--- src/rtl/sram_mem_controller_pkg.sv ---
`default_nettype none
// ============================================================================
// Module      : sram_mem_controller_pkg
// Description : Shared types and constants for the MEM-stage SRAM controller
//               and its behavioural SRAM model.
// Revision    : 1.0 - initial release
// ============================================================================
package sram_mem_controller_pkg;

    // First byte address of data memory.
    localparam int unsigned c_addr_base = 1024;

    // SRAM data-bus width and pipeline word width.
    localparam int unsigned c_half_w = 16;
    localparam int unsigned c_word_w = 32;

    // Controller state encoding.
    typedef enum logic [2:0] {
        ST_IDLE  = 3'd0,
        ST_WR_LO = 3'd1,
        ST_WR_HI = 3'd2,
        ST_RD_LO = 3'd3,
        ST_RD_HI = 3'd4,
        ST_DONE  = 3'd5
    } state_t;

endpackage : sram_mem_controller_pkg
`default_nettype wire

--- src/rtl/sram_mem_controller.sv ---
`default_nettype none
// ============================================================================
// Module      : sram_mem_controller
// Description : Sequences one 32-bit load/store as two 16-bit accesses to an
//               asynchronous SRAM (low half first). ready is low while busy.
// Revision    : 1.0 - initial release
// ============================================================================
module sram_mem_controller
    import sram_mem_controller_pkg::*;
#(
    parameter int unsigned ADDR_BASE    = c_addr_base,
    parameter int unsigned SRAM_AW      = 18,
    parameter int unsigned PHASE_CYCLES = 2
) (
    input  logic                clk,
    input  logic                rst,
    input  logic                wr_en,
    input  logic                rd_en,
    input  logic [c_word_w-1:0] address,
    input  logic [c_word_w-1:0] write_data,
    output logic [c_word_w-1:0] read_data,
    output logic                ready,
    output logic [SRAM_AW-1:0]  sram_addr,
    output logic [c_half_w-1:0] sram_dq_out,
    input  logic [c_half_w-1:0] sram_dq_in,
    output logic                sram_dq_oe,
    output logic                sram_we_n,
    output logic                sram_oe_n
);

    localparam int unsigned c_cnt_w  = (PHASE_CYCLES > 1) ? $clog2(PHASE_CYCLES) : 1;
    localparam int unsigned c_widx_w = SRAM_AW - 1;
    localparam logic [c_cnt_w-1:0] c_phase_last = c_cnt_w'(PHASE_CYCLES - 1);

    state_t                r_state;
    state_t                w_state_nxt;
    logic [c_cnt_w-1:0]    r_phase;
    logic                  w_phase_done;
    logic                  w_timed;

    logic [c_widx_w-1:0]   w_addr_widx;
    logic [c_widx_w-1:0]   r_widx;
    logic [c_widx_w-1:0]   w_widx_nxt;
    logic [c_word_w-1:0]   r_wdata;
    logic [c_word_w-1:0]   w_wdata_nxt;

    logic [c_word_w-1:0]   r_read_data;
    logic [SRAM_AW-1:0]    r_sram_addr;
    logic [SRAM_AW-1:0]    w_sram_addr_nxt;
    logic [c_half_w-1:0]   r_sram_dq_out;
    logic [c_half_w-1:0]   w_sram_dq_out_nxt;
    logic                  r_sram_dq_oe;
    logic                  w_sram_dq_oe_nxt;
    logic                  r_sram_we_n;
    logic                  w_sram_we_n_nxt;
    logic                  r_sram_oe_n;
    logic                  w_sram_oe_n_nxt;

    // Word index relative to the data-memory base; wraps modulo SRAM size.
    assign w_addr_widx  = c_widx_w'((address - ADDR_BASE) >> 2);
    assign w_phase_done = (r_phase == c_phase_last);
    assign w_timed      = (r_state != ST_IDLE) && (r_state != ST_DONE);

    // Next-state, operand capture and next registered SRAM-side outputs.
    always_comb begin
        w_state_nxt       = r_state;
        w_widx_nxt        = r_widx;
        w_wdata_nxt       = r_wdata;
        w_sram_addr_nxt   = r_sram_addr;
        w_sram_dq_out_nxt = r_sram_dq_out;
        w_sram_dq_oe_nxt  = 1'b0;
        w_sram_we_n_nxt   = 1'b1;
        w_sram_oe_n_nxt   = 1'b1;

        case (r_state)
            ST_IDLE: begin
                // Stores win when both requests are present.
                if (wr_en) begin
                    w_state_nxt = ST_WR_LO;
                    w_widx_nxt  = w_addr_widx;
                    w_wdata_nxt = write_data;
                end else if (rd_en) begin
                    w_state_nxt = ST_RD_LO;
                    w_widx_nxt  = w_addr_widx;
                    w_wdata_nxt = write_data;
                end
            end
            ST_WR_LO: if (w_phase_done) w_state_nxt = ST_WR_HI;
            ST_WR_HI: if (w_phase_done) w_state_nxt = ST_DONE;
            ST_RD_LO: if (w_phase_done) w_state_nxt = ST_RD_HI;
            ST_RD_HI: if (w_phase_done) w_state_nxt = ST_DONE;
            ST_DONE:  w_state_nxt = ST_IDLE;
            default:  w_state_nxt = ST_IDLE;
        endcase

        // Outputs follow the state being entered so they are registered
        // alongside it; DQ data only moves at phase boundaries.
        case (w_state_nxt)
            ST_WR_LO: begin
                w_sram_addr_nxt   = {w_widx_nxt, 1'b0};
                w_sram_dq_out_nxt = w_wdata_nxt[c_half_w-1:0];
                w_sram_dq_oe_nxt  = 1'b1;
                w_sram_we_n_nxt   = 1'b0;
            end
            ST_WR_HI: begin
                w_sram_addr_nxt   = {w_widx_nxt, 1'b1};
                w_sram_dq_out_nxt = w_wdata_nxt[c_word_w-1:c_half_w];
                w_sram_dq_oe_nxt  = 1'b1;
                w_sram_we_n_nxt   = 1'b0;
            end
            ST_RD_LO: begin
                w_sram_addr_nxt = {w_widx_nxt, 1'b0};
                w_sram_oe_n_nxt = 1'b0;
            end
            ST_RD_HI: begin
                w_sram_addr_nxt = {w_widx_nxt, 1'b1};
                w_sram_oe_n_nxt = 1'b0;
            end
            default: ;
        endcase
    end

    // State, phase counter, captured operands and registered SRAM outputs.
    always_ff @(posedge clk or posedge rst) begin
        if (rst) begin
            r_state       <= ST_IDLE;
            r_phase       <= '0;
            r_widx        <= '0;
            r_wdata       <= '0;
            r_sram_addr   <= '0;
            r_sram_dq_out <= '0;
            r_sram_dq_oe  <= 1'b0;
            r_sram_we_n   <= 1'b1;
            r_sram_oe_n   <= 1'b1;
        end else begin
            r_state       <= w_state_nxt;
            r_widx        <= w_widx_nxt;
            r_wdata       <= w_wdata_nxt;
            r_sram_addr   <= w_sram_addr_nxt;
            r_sram_dq_out <= w_sram_dq_out_nxt;
            r_sram_dq_oe  <= w_sram_dq_oe_nxt;
            r_sram_we_n   <= w_sram_we_n_nxt;
            r_sram_oe_n   <= w_sram_oe_n_nxt;
            if (w_state_nxt != r_state) begin
                r_phase <= '0;
            end else if (w_timed) begin
                r_phase <= r_phase + c_cnt_w'(1);
            end
        end
    end

    // Load data: each half is sampled on the last cycle of its read phase.
    always_ff @(posedge clk or posedge rst) begin
        if (rst) begin
            r_read_data <= '0;
        end else if (w_phase_done) begin
            if (r_state == ST_RD_LO) begin
                r_read_data[c_half_w-1:0] <= sram_dq_in;
            end else if (r_state == ST_RD_HI) begin
                r_read_data[c_word_w-1:c_half_w] <= sram_dq_in;
            end
        end
    end

    assign ready       = ((r_state == ST_IDLE) && !wr_en && !rd_en) || (r_state == ST_DONE);
    assign read_data   = r_read_data;
    assign sram_addr   = r_sram_addr;
    assign sram_dq_out = r_sram_dq_out;
    assign sram_dq_oe  = r_sram_dq_oe;
    assign sram_we_n   = r_sram_we_n;
    assign sram_oe_n   = r_sram_oe_n;

endmodule : sram_mem_controller
`default_nettype wire

--- config.mk ---
export PLATFORM = ihp-sg13g2
export DESIGN_NAME = sram_mem_controller
export DESIGN_NICKNAME = d
export VERILOG_FILES = /design/src/rtl/sram_mem_controller_pkg.sv /design/src/rtl/sram_mem_controller.sv
export SDC_FILE = /design/constraint.sdc
export NUM_CORES = 1
export LEC_CHECK = 0
export ABC_AREA = 1
export BUFFER_PORTS_ARGS = -buffer_cell sg13g2_buf_2
export CORE_MARGIN = 25
export CORE_UTILIZATION = 50
export DETAILED_ROUTE_END_ITERATION = 12
export PLACE_DENSITY = 0.84
export SLEW_MARGIN = 30
export SYNTH_ARGS = -nofsm -noshare
export SYNTH_HDL_FRONTEND = slang
export SYNTH_SLANG_ARGS = --single-unit
--- constraint.sdc ---
create_clock -name clk -period 4.73 [get_ports clk]
set_input_delay 0.473 -clock clk [delete_from_list [all_inputs] [get_ports clk]]
set_output_delay 0.473 -clock clk [all_outputs]
set_load 0.005 [all_outputs]
--- ihp-sg13g2_excerpts/config.mk ---
# Excerpt of ihp-sg13g2/config.mk
# A value set with ?= is a default, which the design's own settings replace.
export DONT_USE_CELLS += \
sg13g2_lgcp_1 \
sg13g2_sighold \
sg13g2_slgcp_1 \
sg13g2_dfrbp_2
export IO_PLACER_V ?= Metal2
export IO_PLACER_H ?= Metal3
export CORE_MARGIN ?= 17.5
export PLACE_DENSITY ?= 0.65
export MIN_ROUTING_LAYER    ?= Metal2
export MAX_ROUTING_LAYER    ?= Metal5
--- ihp-sg13g2_excerpts/tech.lef ---
# Excerpt of ihp-sg13g2/lef/sg13g2_tech.lef
LAYER Metal2
  TYPE ROUTING ;
  DIRECTION VERTICAL ;
  PITCH 0.48 ;
  WIDTH 0.20 ;
END Metal2
LAYER Metal3
  TYPE ROUTING ;
  DIRECTION HORIZONTAL ;
  PITCH 0.42 ;
  WIDTH 0.20 ;
END Metal3
LAYER Metal4
  TYPE ROUTING ;
  DIRECTION VERTICAL ;
  PITCH 0.48 ;
  WIDTH 0.20 ;
END Metal4
LAYER Metal5
  TYPE ROUTING ;
  DIRECTION HORIZONTAL ;
  PITCH 0.42 ;
  WIDTH 0.20 ;
END Metal5
# Excerpt of ihp-sg13g2/lef/sg13g2_stdcell.lef
SITE CoreSite
  CLASS CORE ;
  SIZE 0.48 BY 3.78 ;
END CoreSite
--- ihp-sg13g2_excerpts/setRC.tcl ---
# Excerpt of ihp-sg13g2/setRC.tcl
# kohm/um and pF/um, for estimates until the routed wires are extracted.
set_layer_rc -layer Metal2 -resistance 2.53519E-03 -capacitance 1.69121E-04
set_layer_rc -layer Metal3 -resistance 1.54329E-03 -capacitance 1.82832E-04
set_layer_rc -layer Metal4 -resistance 6.31424E-04 -capacitance 1.66454E-04
set_layer_rc -layer Metal5 -resistance 6.84051E-04 -capacitance 8.57431E-05
set_wire_rc -signal -resistance 2.07259E-03 -capacitance 1.73072E-04
set_wire_rc -clock -resistance 2.48603E-03 -capacitance 1.44812E-04
--- ihp-sg13g2_excerpts/cells.lib ---
/* Excerpt of the cell library that the flow read, with its values unchanged. It holds, for a
   selection of cell families, the type with the most total area after synthesis of run 1. Some
   cells of the worst setup path after layout of run 1 are included. Some of that path's arcs have
   their delay table, with only the index points near the path's slews and loads. Further tables are
   examples, with their first few index points only. Other cells, attributes and tables are omitted.
   */
/* ihp-sg13g2/lib/sg13g2_stdcell_typ_1p20V_25C.lib */
library (sg13g2_stdcell_typ_1p20V_25C) {
  delay_model : table_lookup;
  capacitive_load_unit (1,pf);
  leakage_power_unit : "1pW";
  time_unit : "1ns";
  voltage_unit : "1V";
  nom_temperature : 25;
  nom_voltage : 1.2;
  operating_conditions (sg13g2_stdcell_typ_1p20V_25C) {
    process : 1;
    temperature : 25;
    voltage : 1.2;
  }
  power_lut_template (POWER_7x7ds1) {
    variable_1 : input_transition_time;
    variable_2 : total_output_net_capacitance;
  }
  lu_table_template (TIMING_DELAY_7x7ds1) {
    variable_1 : input_net_transition;
    variable_2 : total_output_net_capacitance;
  }
  power_lut_template (passive_POWER_7x1ds1) {
    variable_1 : input_transition_time;
  }
  cell (sg13g2_buf_1) {
    area : 7.2576;
    pin (X) {
      direction : "output";
      function : "A";
      max_capacitance : 0.3;
      timing () {
        related_pin : "A";
        timing_sense : positive_unate;
        timing_type : combinational;
        cell_rise (TIMING_DELAY_7x7ds1) {
          index_1 ("0.174, 0.3294, 0.6408");
          index_2 ("0.0234, 0.039, 0.0648");
          values ( \
            "0.170779, 0.214343, 0.286279", \
            "0.202704, 0.246186, 0.317797", \
            "0.249008, 0.292117, 0.363637" \
          );
        }
      }
    }
    pin (A) {
      direction : "input";
      capacitance : 0.00226339;
    }
  }
  cell (sg13g2_dfrbpq_1) {
    area : 48.9888;
    cell_leakage_power : 510.516;
    pin (Q) {
      direction : "output";
      function : "IQ";
      max_capacitance : 0.3;
      timing () {
        related_pin : "CLK";
        timing_sense : non_unate;
        timing_type : rising_edge;
        cell_rise (TIMING_DELAY_7x7ds1) {
          index_1 ("0.0186, 0.0966");
          index_2 ("0.0234, 0.039, 0.0648");
          values ( \
            "0.221556, 0.264872, 0.336742", \
            "0.259702, 0.303134, 0.374646" \
          );
        }
      }
    }
    pin (CLK) {
      direction : "input";
      capacitance : 0.00276968;
      internal_power () {
        rise_power (passive_POWER_7x1ds1) {
          index_1 ("0.0186, 0.0966, 0.174");
          values ( \
            "0.0110468, 0.0106605, 0.0106869" \
          );
        }
      }
    }
    pin (D) {
      direction : "input";
      capacitance : 0.00141962;
    }
    pin (RESET_B) {
      direction : "input";
      capacitance : 0.00508666;
    }
    ff (IQ,IQN) {
      clear : "RESET_B'";
      clocked_on : "CLK";
      next_state : "D";
    }
  }
  cell (sg13g2_inv_1) {
    area : 5.4432;
    pin (Y) {
      direction : "output";
      function : "!(A)";
      max_capacitance : 0.3;
      timing () {
        related_pin : "A";
        timing_sense : negative_unate;
        timing_type : combinational;
        cell_fall (TIMING_DELAY_7x7ds1) {
          index_1 ("0.0966, 0.174");
          index_2 ("0.001, 0.0234");
          values ( \
            "0.0396842, 0.11785", \
            "0.0504068, 0.151895" \
          );
        }
      }
    }
    pin (A) {
      direction : "input";
      capacitance : 0.00286745;
    }
  }
  cell (sg13g2_mux2_1) {
    area : 18.144;
    cell_leakage_power : 246.339;
    pin (X) {
      direction : "output";
      function : "(!S*A0)+(S*A1)";
      max_capacitance : 0.3;
    }
    pin (A0) {
      direction : "input";
      capacitance : 0.00278055;
    }
    pin (A1) {
      direction : "input";
      capacitance : 0.00288461;
    }
    pin (S) {
      direction : "input";
      capacitance : 0.00505031;
    }
  }
  cell (sg13g2_nand2_1) {
    area : 7.2576;
    cell_leakage_power : 81.2456;
    pin (Y) {
      direction : "output";
      function : "!(A*B)";
      max_capacitance : 0.3;
      timing () {
        related_pin : "B";
        timing_sense : negative_unate;
        timing_type : combinational;
        cell_rise (TIMING_DELAY_7x7ds1) {
          index_1 ("0.0186, 0.0966, 0.174");
          index_2 ("0.001, 0.0234");
          values ( \
            "0.0264791, 0.090237", \
            "0.0522366, 0.133473", \
            "0.0659379, 0.1681" \
          );
        }
      }
      internal_power () {
        related_pin : "B";
        rise_power (POWER_7x7ds1) {
          index_1 ("0.0186, 0.0966, 0.174");
          index_2 ("0.001, 0.0234");
          values ( \
            "0.00191815, 0.00206323", \
            "0.00176814, 0.00192937", \
            "0.00188254, 0.00186873" \
          );
        }
      }
    }
    pin (A) {
      direction : "input";
      capacitance : 0.00288593;
    }
    pin (B) {
      direction : "input";
      capacitance : 0.00297812;
    }
  }
  cell (sg13g2_nand3_1) {
    area : 9.072;
    pin (Y) {
      direction : "output";
      function : "!(A*B*C)";
      max_capacitance : 0.3;
      timing () {
        related_pin : "C";
        timing_sense : negative_unate;
        timing_type : combinational;
        cell_fall (TIMING_DELAY_7x7ds1) {
          index_1 ("0.0186, 0.0966, 0.174, 0.3294");
          index_2 ("0.001, 0.0234");
          values ( \
            "0.0571511, 0.192513", \
            "0.0828929, 0.223763", \
            "0.099889, 0.250183", \
            "0.123249, 0.295429" \
          );
        }
      }
    }
    pin (A) {
      direction : "input";
      capacitance : 0.00287977;
    }
    pin (B) {
      direction : "input";
      capacitance : 0.00300949;
    }
    pin (C) {
      direction : "input";
      capacitance : 0.00297917;
    }
  }
  cell (sg13g2_o21ai_1) {
    area : 9.072;
    cell_leakage_power : 126.64;
    pin (Y) {
      direction : "output";
      function : "!((A1+A2)*B1)";
      max_capacitance : 0.3;
      timing () {
        related_pin : "A1";
        timing_sense : negative_unate;
        timing_type : combinational;
        cell_rise (TIMING_DELAY_7x7ds1) {
          index_1 ("0.0186, 0.0966, 0.174");
          index_2 ("0.001, 0.0234, 0.039");
          values ( \
            "0.0668415, 0.223627, 0.330984", \
            "0.0953483, 0.256032, 0.363672", \
            "0.113884, 0.283765, 0.391799" \
          );
        }
      }
    }
    pin (A1) {
      direction : "input";
      capacitance : 0.00337155;
    }
    pin (A2) {
      direction : "input";
      capacitance : 0.0033406;
    }
    pin (B1) {
      direction : "input";
      capacitance : 0.00320963;
    }
  }
}
* Cells and area after synthesis of run 1, for the excerpt's cell types
Instances and area:
- dfrbpq_1 | number 122, area of all instances 5976.6 um2
- nand2_1 | number 87, area of all instances 631.4 um2
- o21ai_1 | number 55, area of all instances 499.0 um2
- mux2_1 | number 24, area of all instances 435.5 um2
- inv_1 | number 53, area of all instances 288.5 um2
- nand3_1 | number 27, area of all instances 244.9 um2
- buf_1 | number 18, area of all instances 130.6 um2
- other types (17) | number 123, area of all instances 1123.1 um2
- total | number 509, area of all instances 9329.6 um2

* Cell delays on the worst setup path of the routed design of run 1
Extracted parasitics: loads include the wires, and delays are computed at the effective capacitance, not at the whole load.
Start of the path: path kind register -> register, launch clock arrival 0.4178 ns
Arc by arc:
- dfrbpq_1 | pins CLK to Q, edge in and out rise to rise, wire delay to the input 0.0000 ns, input transition 0.0346 ns, fanout 5, load 0.0260 pF, arc delay 0.2365 ns
- inv_1 | pins A to Y, edge in and out rise to fall, wire delay to the input 0.0002 ns, input transition 0.1115 ns, fanout 3, load 0.0142 pF, arc delay 0.0905 ns
- nand2_1 | pins A to Y, edge in and out fall to rise, wire delay to the input 0.0002 ns, input transition 0.0682 ns, fanout 3, load 0.0117 pF, arc delay 0.0732 ns
- nand3_1 | pins C to Y, edge in and out rise to fall, wire delay to the input 0.0001 ns, input transition 0.0644 ns, fanout 1, load 0.0066 pF, arc delay 0.1072 ns
- nand2_1 | pins A to Y, edge in and out fall to rise, wire delay to the input 0.0001 ns, input transition 0.0813 ns, fanout 2, load 0.0091 pF, arc delay 0.0691 ns
- nand2_1 | pins A to Y, edge in and out rise to fall, wire delay to the input 0.0001 ns, input transition 0.0562 ns, fanout 4, load 0.0180 pF, arc delay 0.1193 ns
- o21ai_1 | pins A1 to Y, edge in and out fall to rise, wire delay to the input 0.0002 ns, input transition 0.1155 ns, fanout 7, load 0.0370 pF, arc delay 0.3567 ns
- buf_1 | pins A to X, edge in and out rise to rise, wire delay to the input 0.0004 ns, input transition 0.3860 ns, fanout 8, load 0.0421 pF, arc delay 0.2628 ns
- buf_1 | pins A to X, edge in and out rise to rise, wire delay to the input 0.0005 ns, input transition 0.1776 ns, fanout 7, load 0.0364 pF, arc delay 0.2075 ns
- nand3_1 | pins C to Y, edge in and out rise to fall, wire delay to the input 0.0010 ns, input transition 0.1545 ns, fanout 1, load 0.0064 pF, arc delay 0.1313 ns
- nand2_1 | pins B to Y, edge in and out fall to rise, wire delay to the input 0.0001 ns, input transition 0.0935 ns, fanout 1, load 0.0052 pF, arc delay 0.0662 ns
End of the path: arrival time 2.1410 ns, required time 5.0238 ns, path slack 2.8828 ns

==> results list, run 1 <==
* Compound-Gate Fraction of Synth Area: 9.43%
* Standard-cell rows: 35
* Ratio of final minimum period to clock period: 39.1%
- Post-CTS timing repair inserted 0 buffers for setup.
- Data arrival time at the worst-slack endpoint: 2.14 ns
- Capturing element type of the critical path: flip-flop
* Worst-path fanout max: 8
* Placeable core area: 0.0180 sq mm
- The number of max-fanout violations in the final report was 1.
- Final WL: 19.6 mm
- Final Setup Violations: 0
* Shortest clock period the worst path allows after layout: 1.85 ns
- Once detail routing completed, the nets flagged for antenna violations numbered 0.
* Global-route wire length before repair: 29.3 mm
- 154 I/O pins were placed.
- Leaving out fill and tap cells, the most frequent cells in the layout are sg13g2_buf_2, sg13g2_dfrbpq_1, sg13g2_nand2_1.
- Layout cell share with drive strength beyond 1: 26.2%
- At the end of routability-driven placement, the weighted congestion stood at 0.579.
- Aggregate negative setup slack: 0 ns
- Synthesized netlist net count: 593
- The mapped netlist covers 0.00933 sq mm.
- The library cell used most frequently in the layout, excluding fill and tap cells, is sg13g2_buf_2.
* Measured slew at the worst slew-check pin: 0.386 ns
* Cell type with the highest aggregate area in the netlist: sg13g2_dfrbpq_1
- For this run the aggregate overflow at the end of global routing stands at 0.
- Total number of nets in the final design: 809
- Worst hold margin: 0.242 ns
* Highest routed metal layer: Metal4
* # clock sinks: 122
- Outcome: finished with violations
* Largest voltage drop on the vdd net: 0.00982 V
* CTS Buf Count: 49
- Multi-input logic area: 0.00282 sq mm
* H-Tree Level Count: 5
- The number of max-slew violations in the final report was 0.
- Once placement completed, the tool counted placed cells totaling 674.
- For this configuration, the core starts out at a cell density of 51.9%.
* Post-cts hold buffer count: 0
- In this run, synthesis produced a sequential element count of 122.
- Dividing the detail-routed wire length by the instance count gives 26.8 um.
- Mapped Avg Cell Area: 18.3 sq um
- Total length of routed Metal4 wires: 236 um
- Fraction of the yosys area taken by sequential cells: 64.1%
- Timing analysis after detailed placement gives a worst setup slack of 2.63 ns.
- For this block, the initial DRC count from the detailed router was 231.
* Metal2 Routed Length: 10.7 mm
- For this run, the number of Yosys warnings is 1.
- The analysis attributes to cell leakage a power of 0.480 uW.
- Reg clk slew, reported paths: 0.03 ns
* Worst min path class: input pin to flip-flop
- RSZ-0062 raised after global routing: false
- DR vias/cell: 5.60
- STA puts the critical path data required time at 5.02 ns.
- Length of routed Metal3 wiring: 8.65 mm
- Post-CTS sizing: 0
- Main combinational cell family by area after synthesis: simple AND/OR/NAND/NOR gates
* Worst skew pair latency: 0.42 ns
- Clock Skews: 0.00643 ns
* Cell Count, Final, Fillers Out: 729
- Once routing completed, OpenROAD measured the worst setup slack at 2.88 ns.
- Layout area overhead: 24.6%
- Peak clock frequency supported by timing: 541 MHz
- The first TritonRoute pass finished after 4 iterations.
* Worst slew margin relative to its limit: 84.6%
* Die area: 0.0348 sq mm
- TritonCTS built the clock tree.
- Top-area cell type share of the netlist area: 64.1%
- Total global routing track utilization: 7.44%
- The number of global-route vias before repair was 4,288.
- The worst setup path is of the flip-flop to flip-flop kind.
- Largest net degree at the start of global routing: 17
* Power density relative to cell area: 379 mW/mm^2
- In the synthesized netlist, the number of instances is 509.
* Cell types with the largest area share after synthesis: sg13g2_dfrbpq_1, sg13g2_nand2_1, sg13g2_o21ai_1, sg13g2_mux2_1, sg13g2_a21oi_1
- The routed layout has 4,086 vias.
- Violations in the final reports: fanout limit
* Hpwl dp: 15.3 mm
- Number of design rule violations left after detail routing: 0
- For this floorplan the total number of well-tap instances is 0.
* Clk buf depth: 3
* Die boundary height: 187 um
- Floorplan die width: 187 um
- Number of violations of the max-capacitance limit: 0
- The number of different library cells used by synthesis comes to 24.
* Multiplexer fraction of the synthesized cell area: 4.67%
- Antenna violations before repair: 0
* Filler Cell Count: 874
- Summing the areas of all and, or, nand and nor instances in the mapped netlist gives 15.3% of the synthesized area.
- The sequential cells in the finished layout cover a total of 0.00598 sq mm.
* Antenna diode count: 0
* Quantity of I/O buffers inserted on ports: 138
- Number of hold-slack violations in the final timing report: 0
- Synthesized-area fraction occupied by xor and xnor cells: 0.778%
* Startpoint class of the critical path: flip-flop
- The tree is rooted in a sg13g2_buf_4.
[stage by stage]
step                util, %  cell area (sq um)  total power, uW
finish                 64.7              11600             4410
floorplan                 -               9330             3120
detailed placement     59.7              10700             3620
CTS                    64.7              11600             4430
global route           64.7              11600             4680
global placement       59.7              10700             3540
[worst max-delay path, cell delays in order, from the launching register on]
cell	delay, ns
sg13g2_dfrbpq_1	0.24
sg13g2_inv_1	0.09
sg13g2_nand2_1	0.07
sg13g2_nand3_1	0.11
sg13g2_nand2_1	0.07
sg13g2_nand2_1	0.12
sg13g2_o21ai_1	0.36
sg13g2_buf_1	0.26
sg13g2_buf_1	0.21
sg13g2_nand3_1	0.13
sg13g2_nand2_1	0.07
[area by class of cell]
| class | instances | area share (%) |
|---|---|---|
| inverter | 53 | 2.48 |
| clock inverter | 6 | 0.281 |
| clock buffer | 49 | 7.37 |
| timing repair buffer | 193 | 14.2 |
| sequential | 122 | 51.4 |
| multi-input combinational | 306 | 24.2 |
[report_power, final]
| group | internal (uW) | total (uW) | switching [uW] |
|---|---|---|---|
| Combinational | 555 | 1320 | 763 |
| Sequential | 2140 | 2280 | 139 |
| Clock | 505 | 810 | 305 |
[routing by layer]
metal / GRT usage (%) / up-vias
Metal3: 11.6 / 53
Metal2: 18.9 / 1857
Metal5: 0 / -
Metal4: 0 / 0
Metal1: - / 2176
[logic make-up after synthesis]
| kind of cell | count (synthesis) |
|---|---|
| compound gates | 96 |
| xor+xnor | 5 |
| buf+inv | 81 |
| flops | 122 |
| mux | 24 |
| simple gates | 181 |
[registers in the layout, indices dropped and copies added (netlist names)]
signal       cells
read_data       32
sram_dq_oe       1
r_state          3
r_widx          17
sram_addr       18
sram_dq_out     16
r_phase          1
sram_oe_n        1
r_wdata         32
sram_we_n        1
[cells in the mapped netlist, drive strengths merged]
library cell  instances
nand3                27
a21oi                38
o21ai                55
xor2                  1
inv                  53
nor2b                 1
nor2                 40
nand2                89
nor3                  2
mux2                 24
and2                  1
nand2b               19
nand4                 2
dfrbpq              122
a22oi                 1
a21o                  2
buf                  28
xnor2                 4
[worst paths after layout]
kind	start	to	slack [ns]	depth (start not counted)
max in group asynchronous	rst	sram_dq_out[7]$_DFFE_PP0P_	3.51	6
min	sram_dq_in[1]	read_data[1]$_DFFE_PP0P_	0.24	3
max	r_state[2]$_DFF_PP0_	sram_addr[16]$_DFFE_PP0P_	2.88	10
max reg2reg	r_state[2]$_DFF_PP0_	sram_addr[16]$_DFFE_PP0P_	2.88	10
min in group asynchronous	rst	r_widx[13]$_DFF_PP0_	0.49	3
min reg2reg	sram_dq_out[8]$_DFFE_PP0P_	sram_dq_out[8]$_DFFE_PP0P_	0.29	2
No activity file was read; power rests on OpenSTA's default activity.
==> run 2, diff against run 1 <==
ABC_AREA = 0   (was 1)
CORE_UTILIZATION = 47   (was 50)
clock period = 1.6 ns   (was 4.73 ns; I/O delays follow)
==> run 2 against run 1 <==
Against the previous run:
- the run still ends with fanout limit unresolved
- clock power rose to 5.1 times the previous value
- routed wire length fell by 1.4%
- cell area rose by 6.1%
- critical path depth fell by 3
- maximum frequency rose by 34%
- synthesized cell count fell by 30%
- non-clock buffer count rose by 19
- via count fell by 13%
- clock skew rose by 0.0048 ns
- setup slack got worse by 2.7 ns
- critical path type unchanged
- highest routed layer is now Metal5
==> results list, run 2 <==
- The H-tree generated during clock tree synthesis spans 5 levels.
- Pins Over Slew Limit: 0
* Number of hold-slack violations in the final timing report: 0
- IR analysis of the VDD net gives a maximum drop of 0.0122 V.
- Quantity of I/O buffers inserted on ports: 138
- Setup repair after global routing left no endpoint under its margin.
- Counting flops and latches in the post-synthesis netlist gives 122.
- Detailed Routing Iterations Pass 1: 4
* Leakage Power: 0.530 uW
- Worst min path class: input pin to flip-flop
* Number of antenna-violating nets in the routed design: 0
- Among all flip-flop cells after synthesis, the most frequent one is sg13g2_dfrbpq_1.
* Synthesized netlist net count: 442
- Static timing analysis puts the maximum clock frequency at 724 MHz.
- Sequential cells account for 46.8% of the total power.
- The net count of the finished layout is 685.
* Total global routing track utilization: 7.19%
- Max-fanout violation count: 1
* Most used cells in the layout excluding fill and tap cells: sg13g2_buf_2, sg13g2_dfrbpq_1, sg13g2_mux2_1
- CTS Buf Count: 49
- The most common cell in the synthesized netlist is sg13g2_dfrbpq_1.
- Starting density of the core: 48.2%
* Logic pwr share: 24.8%
- Measured on the finished design, the core utilization comes to 65.3%.
* Final WL: 19.3 mm
- Number of synthesis warnings: 1
- Largest net degree at the start of global routing: 17
* GRT Residual Overflow: 0
- Outcome: finished with violations
- Placer's final routability congestion estimate: 0.546
- Data arrival time at the worst-slack endpoint: 1.62 ns
* Instance count of the mapped netlist: 358
- By area the synthesized netlist is led by sg13g2_dfrbpq_1, sg13g2_mux2_1, sg13g2_o21ai_1, sg13g2_a22oi_1, sg13g2_buf_4.
- In this run switching power makes up 22.4% of total power.
- DR vias/cell: 5.91
* Mapped Avg Cell Area: 25.4 sq um
* Number of design rule violations left after detail routing: 0
* Startpoint class of the critical path: flip-flop
* Final Setup Violations: 0
- In this design, the stage delay of the slowest critical-path cell is 0.26 ns.
- Cell variety after synth: 30
* Worst skew pair latency: 0.37 ns
- Area of the mapped netlist: 0.00911 sq mm
- Counting I/O delays and the setup requirement, the final critical path takes 1.38 ns.
- The die covers 0.0358 sq mm.
* Standard-cell rows: 36
- Number of setup buffers added after CTS: 0
- Number of top-level pins: 154
* Hpwl dp: 14.3 mm
* Layout cell share with drive strength beyond 1: 32.6%
- TritonCTS built the clock tree.
* Clock Root Buffer: sg13g2_buf_8
- CP Cell Sequence: buf_1, nor2_2, a21oi_1, o21ai_1, nor2b_2, buf_1, mux2_1
* Die boundary height: 189 um
- The commonest cells after synthesis are sg13g2_dfrbpq_1, sg13g2_mux2_1, sg13g2_o21ai_1.
- Average detailed-routed wire length per instance: 31.9 um
* Most frequent standard cell in the layout excluding fill and tap cells: sg13g2_buf_2
- Floorplan die width: 189 um
* Count of buffering cells on the critical path with inverters included: 2
* Clock Skews: 0.0112 ns
* Slowest cell on the critical path: sg13g2_buf_1
- Clock tree synthesis found a total of 122 sinks.
- Cell type group with the largest total delay on the critical path: buffers and inverters
- Fraction of the yosys area taken by sequential cells: 65.6%
* Worst hold margin: 0.0125 ns
- Measured slew at the worst slew-check pin: 0.272 ns
* Reg clk slew, reported paths: 0.02 ns
- Layout area overhead: 35.4%
- The worst setup path is of the flip-flop to flip-flop kind.
- Number of violations of the max-capacitance limit: 0
- Antenna diode count: 0
* Power density relative to cell area: 1180 mW/mm^2
- STA classifies the critical path endpoint as a flip-flop.
- Number of well-tap cells placed: 0
- Ratio of final minimum period to clock period: 86.3%
* Worst slew margin relative to its limit: 89.2%
- Cell type with the highest aggregate area in the netlist: sg13g2_dfrbpq_1
* Top-area cell type share of the netlist area: 65.6%
- Cell repeated most along the worst path: sg13g2_buf_1
- Required arrival time at the worst endpoint: 1.84 ns
- Summing over every cut layer, the via total after detailed routing is 3,575.
- P_sw: 3240 uW
* Aggregate negative setup slack: 0 ns
* Placeable core area: 0.0189 sq mm
- The first global-routing pass estimated 28.8 mm of wire.
- The clock network is responsible for 28.4% of the overall power.
- The number of global-route vias before repair was 3,957.
- Worst-path fanout max: 8
- Violations in the final reports: fanout limit
* Count of routing violations after the opening detailed-route iteration: 175
* Int Pwr: 11,200 uW
- Counting along the longest clock path gives a buffer depth of 3.
- The initial antenna violation count was 0.
==> run 2: cell count changes after synthesis, sizes merged, moves of 18 or more <==
cell / change
nand3: -26
nor2: -33
a21oi: -33
inv: -32
nand2b: -18
mux2: +66
nand2: -74
o21ai: -23
==> run 2: logic make-up after synthesis <==
group / after synthesis / synth area share (%)
buf+inv: 41 / 4.98
simple gates: 42 / 4.24
flops: 122 / 65.6
mux: 90 / 17.9
compound gates: 56 / 6.09
xor+xnor: 7 / 1.12
==> run 2: what timing repair did <==
action | CTS | global route
gates resized for setup | 0 | 0
hold endpoints to repair | 30 | 3
hold buffers | 21 | 3
endpoints found under the setup margin | 0 | 0
==> run 2: layout make-up <==
class | count | area (sq um)
Fill cell | 835 | 6540
Timing Repair Buffer | 212 | 2030
Inverter | 21 | 116
Clock buffer | 49 | 1500
Multi-Input combinational cell | 195 | 2680
Clock inverter | 6 | 32.7
Sequential cell | 122 | 5980
==> run 2: power groups by stage <==
stage               clock network, uW  registers [uW]  logic [uW]
global route                     4290            6890        3940
finish                           4110            6780        3600
floorplan                           0            6700        2480
detailed placement                  0            6800        3540
CTS                              4150            6790        3630
global placement                    0            6750        3410
==> run 2: routing by layer <==
layer	track usage, %	wire, um	up-vias
Metal1	-	-	1850
Metal2	18.6	11000	1669
Metal3	10.7	7900	52
Metal4	0.470	432	4
Metal5	0	10	-
==> run 2: worst reg2reg max path: cells and delay by family (launching register included) <==
kind,cells,stage delay [ns]
flops,1,0.22
mux,1,0.22
simple gates,2,0.21
buf+inv,2,0.42
compound gates,2,0.19
==> run 2: final timing paths <==
kind / from / endpoint / slack (ns) / cells after the start
setup / recovery: r_state[0]$_DFF_PP0_ / sram_addr[12]$_DFFE_PP0P_ / 0.22 / 7
hold / removal: sram_dq_in[0] / read_data[16]$_DFFE_PP0P_ / 0.01 / 2
setup reg to reg: r_state[0]$_DFF_PP0_ / sram_addr[12]$_DFFE_PP0P_ / 0.22 / 7
hold reg to reg: r_widx[13]$_DFF_PP0_ / r_widx[13]$_DFF_PP0_ / 0.29 / 2
max in group asynchronous: rst / sram_addr[15]$_DFFE_PP0P_ / 1.04 / 4
min in group asynchronous: rst / r_widx[3]$_DFF_PP0_ / 0.21 / 3
==> run 2: per-stage QoR <==
step | instance area (sq um) | setup slack [ns] | std cells | total power, uW
floorplan | 9110 | 0.162 | 358 | 9180
global placement | 10400 | 0.254 | 526 | 10200
detailed placement | 10400 | 0.203 | 526 | 10300
CTS | 12300 | 0.209 | 602 | 14600
global route | 12300 | 0.0871 | 605 | 15100
finish | 12300 | 0.220 | 605 | 14500
==> run 3, diff against run 2 <==
CORE_ASPECT_RATIO = 0.75   (was not set)
CORE_MARGIN = 20   (was 25)
CORE_UTILIZATION = 50   (was 47)
PLACE_DENSITY = 0.85   (was 0.84)
clock period = 1.65 ns   (was 1.6 ns; I/O delays follow)
==> run 3 against run 2 <==
Against the previous run:
- non-clock buffer count down 1
- first-iteration DRC count fell by 22%
- flip-flop and latch count unchanged
- clock skew is 0.0058 ns lower
- count of clock-buffer cells in the layout unchanged
- the run still ends with fanout limit unresolved
- global-route usage increased by 0.77 points
- die area fell by 14%
- register-to-register slack barely moved
- routed wire length shrank 4.8%
- cell area hardly changed
==> results list, run 3 (synthesis results as in run 2) <==
- Outcome: finished with violations
- Violations in the final reports: fanout limit
- End of the worst hold path: read_data[13]$_DFFE_PP0P_
* # clock sinks: 122
* Aggregate negative setup slack: 0 ns
* Ratio of final minimum period to clock period: 86.5%
* Number of violations of the max-capacitance limit: 0
- Reg clk slew, reported paths: 0.02 ns
- After global routing the overflow that remains totals 0.
- CTS Buf Count: 49
- In the final layout, flip-flops and latches occupy 0.00598 sq mm.
- The number of antenna diodes in the final layout is 0.
- Worst-path fanout max: 8
- Pins Over Slew Limit: 0
- The largest individual stage delay along the critical path comes from the cell sg13g2_dfrbpq_1.
- The worst-case IR drop observed on VDD is 0.0133 V.
* Start point of the worst min-delay path: sram_dq_in[13]
- Count of buffering cells on the critical path with inverters included: 2
* TritonCTS clock tree: done
- Detailed Routing Iterations Pass 1: 4
- The most critical setup path has its startpoint at r_state[1]$_DFF_PP0_.
* Startpoint class of the critical path: flip-flop
- Number of hold-slack violations in the final timing report: 0
- Summing all multi-input logic gate instances after layout gives 0.00268 sq mm.
* Peak clock frequency supported by timing: 700 MHz
* Final WL: 18.4 mm
- In this run, the clock network consumes 28.4% of the power.
- Clock Skews: 0.00539 ns
- The worst register-to-register path has a depth of 7.
* R2R setup slack: 0.22 ns
- Number of top-level pins: 154
- In this run switching power makes up 22.0% of total power.
- Clk buf depth: 3
- Dividing the detail-routed via count by the number of cells gives 5.84.
* Cell type group with the largest total delay on the critical path: simple AND/OR/NAND/NOR gates
* Largest net degree at the start of global routing: 17
- In the layout the commonest cells are sg13g2_buf_2, sg13g2_dfrbpq_1, sg13g2_mux2_1.
- Placeable core area: 0.0176 sq mm
- At the pin with the least slew margin, the transition time is 0.395 ns.
- Measured along the y axis, the die boundary spans 157 um.
- In this run the static leakage power is 0.458 uW.
* Post-cts hold buffer count: 13
- Hold path depth: 2
- Combinational logic is responsible for 24.6% of the overall power.
- Total global routing track utilization: 7.97%
* Clock Root Buffer: sg13g2_buf_8
- The HPWL after detailed placement is 13.2 mm.
* Number of setup buffers added after CTS: 0
- Layout area overhead: 35.4%
* Die area: 0.0307 sq mm
* Post-CTS sizing: 0
* CP Cell Sequence: buf_1, nor2_2, nand3b_1, o21ai_1, nor2b_2, buf_2, mux2_1
* Layout cell share with drive strength beyond 1: 33.8%
- Number of antenna-violating nets in the routed design: 0
- Int Pwr: 10,900 uW
- Worst skew pair latency: 0.36 ns
- For this block, the initial DRC count from the detailed router was 136.
- Setup violations remaining at the end of the flow were counted as 0.
- Quantity of I/O buffers inserted on ports: 138
- At the worst endpoint, the arrival time is 1.66 ns.
- Worst min path class: input pin to flip-flop
- Max-fanout violation count: 1
* Standard-cell rows: 30
* Category of the critical setup timing path: flip-flop to flip-flop
- The largest single stage delay on the critical path is 0.23 ns.
* Reg-to-reg critical path endpoint: sram_addr[15]$_DFFE_PP0P_
- Most frequent standard cell in the layout excluding fill and tap cells: sg13g2_buf_2
- The number of global-route vias before repair came to 3,849.
- Measured against its own limit, the worst slew margin works out to 84.2%.
- Proportion of power drawn by flip-flops and latches: 47.0%
- H-Tree Level Count: 5
- The layout has 713 filler cells.
- Starting density of the core: 51.6%
* Total stage count of the critical path: 7
- Floorplan die width: 196 um
* Capturing element type of the critical path: flip-flop
- In the final design database the tool counted 684 nets.
* Required arrival time at the worst endpoint: 1.89 ns
- P_sw: 3080 uW
- The worst register-to-register path begins at r_state[1]$_DFF_PP0_.
- Average detailed-routed wire length per instance: 30.4 um
* Number of vias after detailed routing: 3,528
- In this run the power density over the cells is 1140 mW/mm^2.
- The first global-routing pass estimated 27.4 mm of wire.
- Cell Count, Final, Fillers Out: 604
- At the end of routability-driven placement, the weighted congestion stood at 0.548.
* Shortest clock period the worst path allows after layout: 1.43 ns
- The flow inserted 0 tap cells.
- RSZ-0062 raised after global routing: false
* Antenna violations before repair: 0
- For this run, design rule violations remaining after detail routing come to 0.
- Once placement completed, the tool counted placed cells totaling 526.
## run 3: changes by cell type in the layout (fill, tap and decap cells not counted), sizes merged
cell,previous run,this run
dlygate4sd3,24,23
## run 3: worst max-delay path by stage
stage	to
final	sram_addr[15]$_DFFE_PP0P_
after CTS	sram_addr[15]$_DFFE_PP0P_
after global placement	sram_addr[13]$_DFFE_PP0P_
after floorplan	r_phase$_DFFE_PP0P_
after global routing	sram_addr[15]$_DFFE_PP0P_
after detailed placement	sram_addr[11]$_DFFE_PP0P_
## run 3: per-layer routing
layer	GRT usage [%]	vias up	routed length [um]
Metal4	0	0	139
Metal1	-	1842	-
Metal2	19.4	1644	9850
Metal5	0	-	0
Metal3	13.3	42	8390
## run 3: area by class of cell
cell class	instances	area share (%)
clock buffer	49	12.2
multi-input combinational	195	21.7
clock inverter	6	0.265
timing repair buffer	211	16.4
sequential	122	48.5
inverter	21	0.941
## run 3: metrics by stage
stage | area (sq um) | hold slack (ns) | total power [uW] | setup WS, ns | util (%)
after floorplan | 9110 | 0.262 | 8910 | 0.207 | -
after global placement | 10400 | 0.281 | 9830 | 0.309 | 59.1
after detailed placement | 10400 | 0.289 | 10000 | 0.231 | 59.1
after CTS | 12200 | 0.000143 | 14100 | 0.227 | 69.0
after global routing | 12300 | 0.00123 | 14600 | 0.115 | 69.9
final | 12300 | 0.0138 | 14000 | 0.222 | 69.9
## run 3: power groups by stage
| stage | Combinational (uW) | Clock [uW] | Sequential (uW) |
|---|---|---|---|
| 2_1_floorplan | 2410 | 0 | 6500 |
| 4_1_cts | 3460 | 4000 | 6590 |
| 3_3_place_gp | 3280 | 0 | 6550 |
| 3_5_place_dp | 3410 | 0 | 6590 |
| 5_1_grt | 3770 | 4160 | 6680 |
| 6_report | 3450 | 3980 | 6580 |
## run 3: worst reg2reg max path, delay by kind of cell, from the launching register on
| kind | cells | stage delay [ns] |
|---|---|---|
| and+or+nand+nor | 3 | 0.40 |
| buffers and inverters | 2 | 0.38 |
| AOI/OAI and AO/OA | 1 | 0.12 |
| muxes | 1 | 0.19 |
| DFF | 1 | 0.23 |
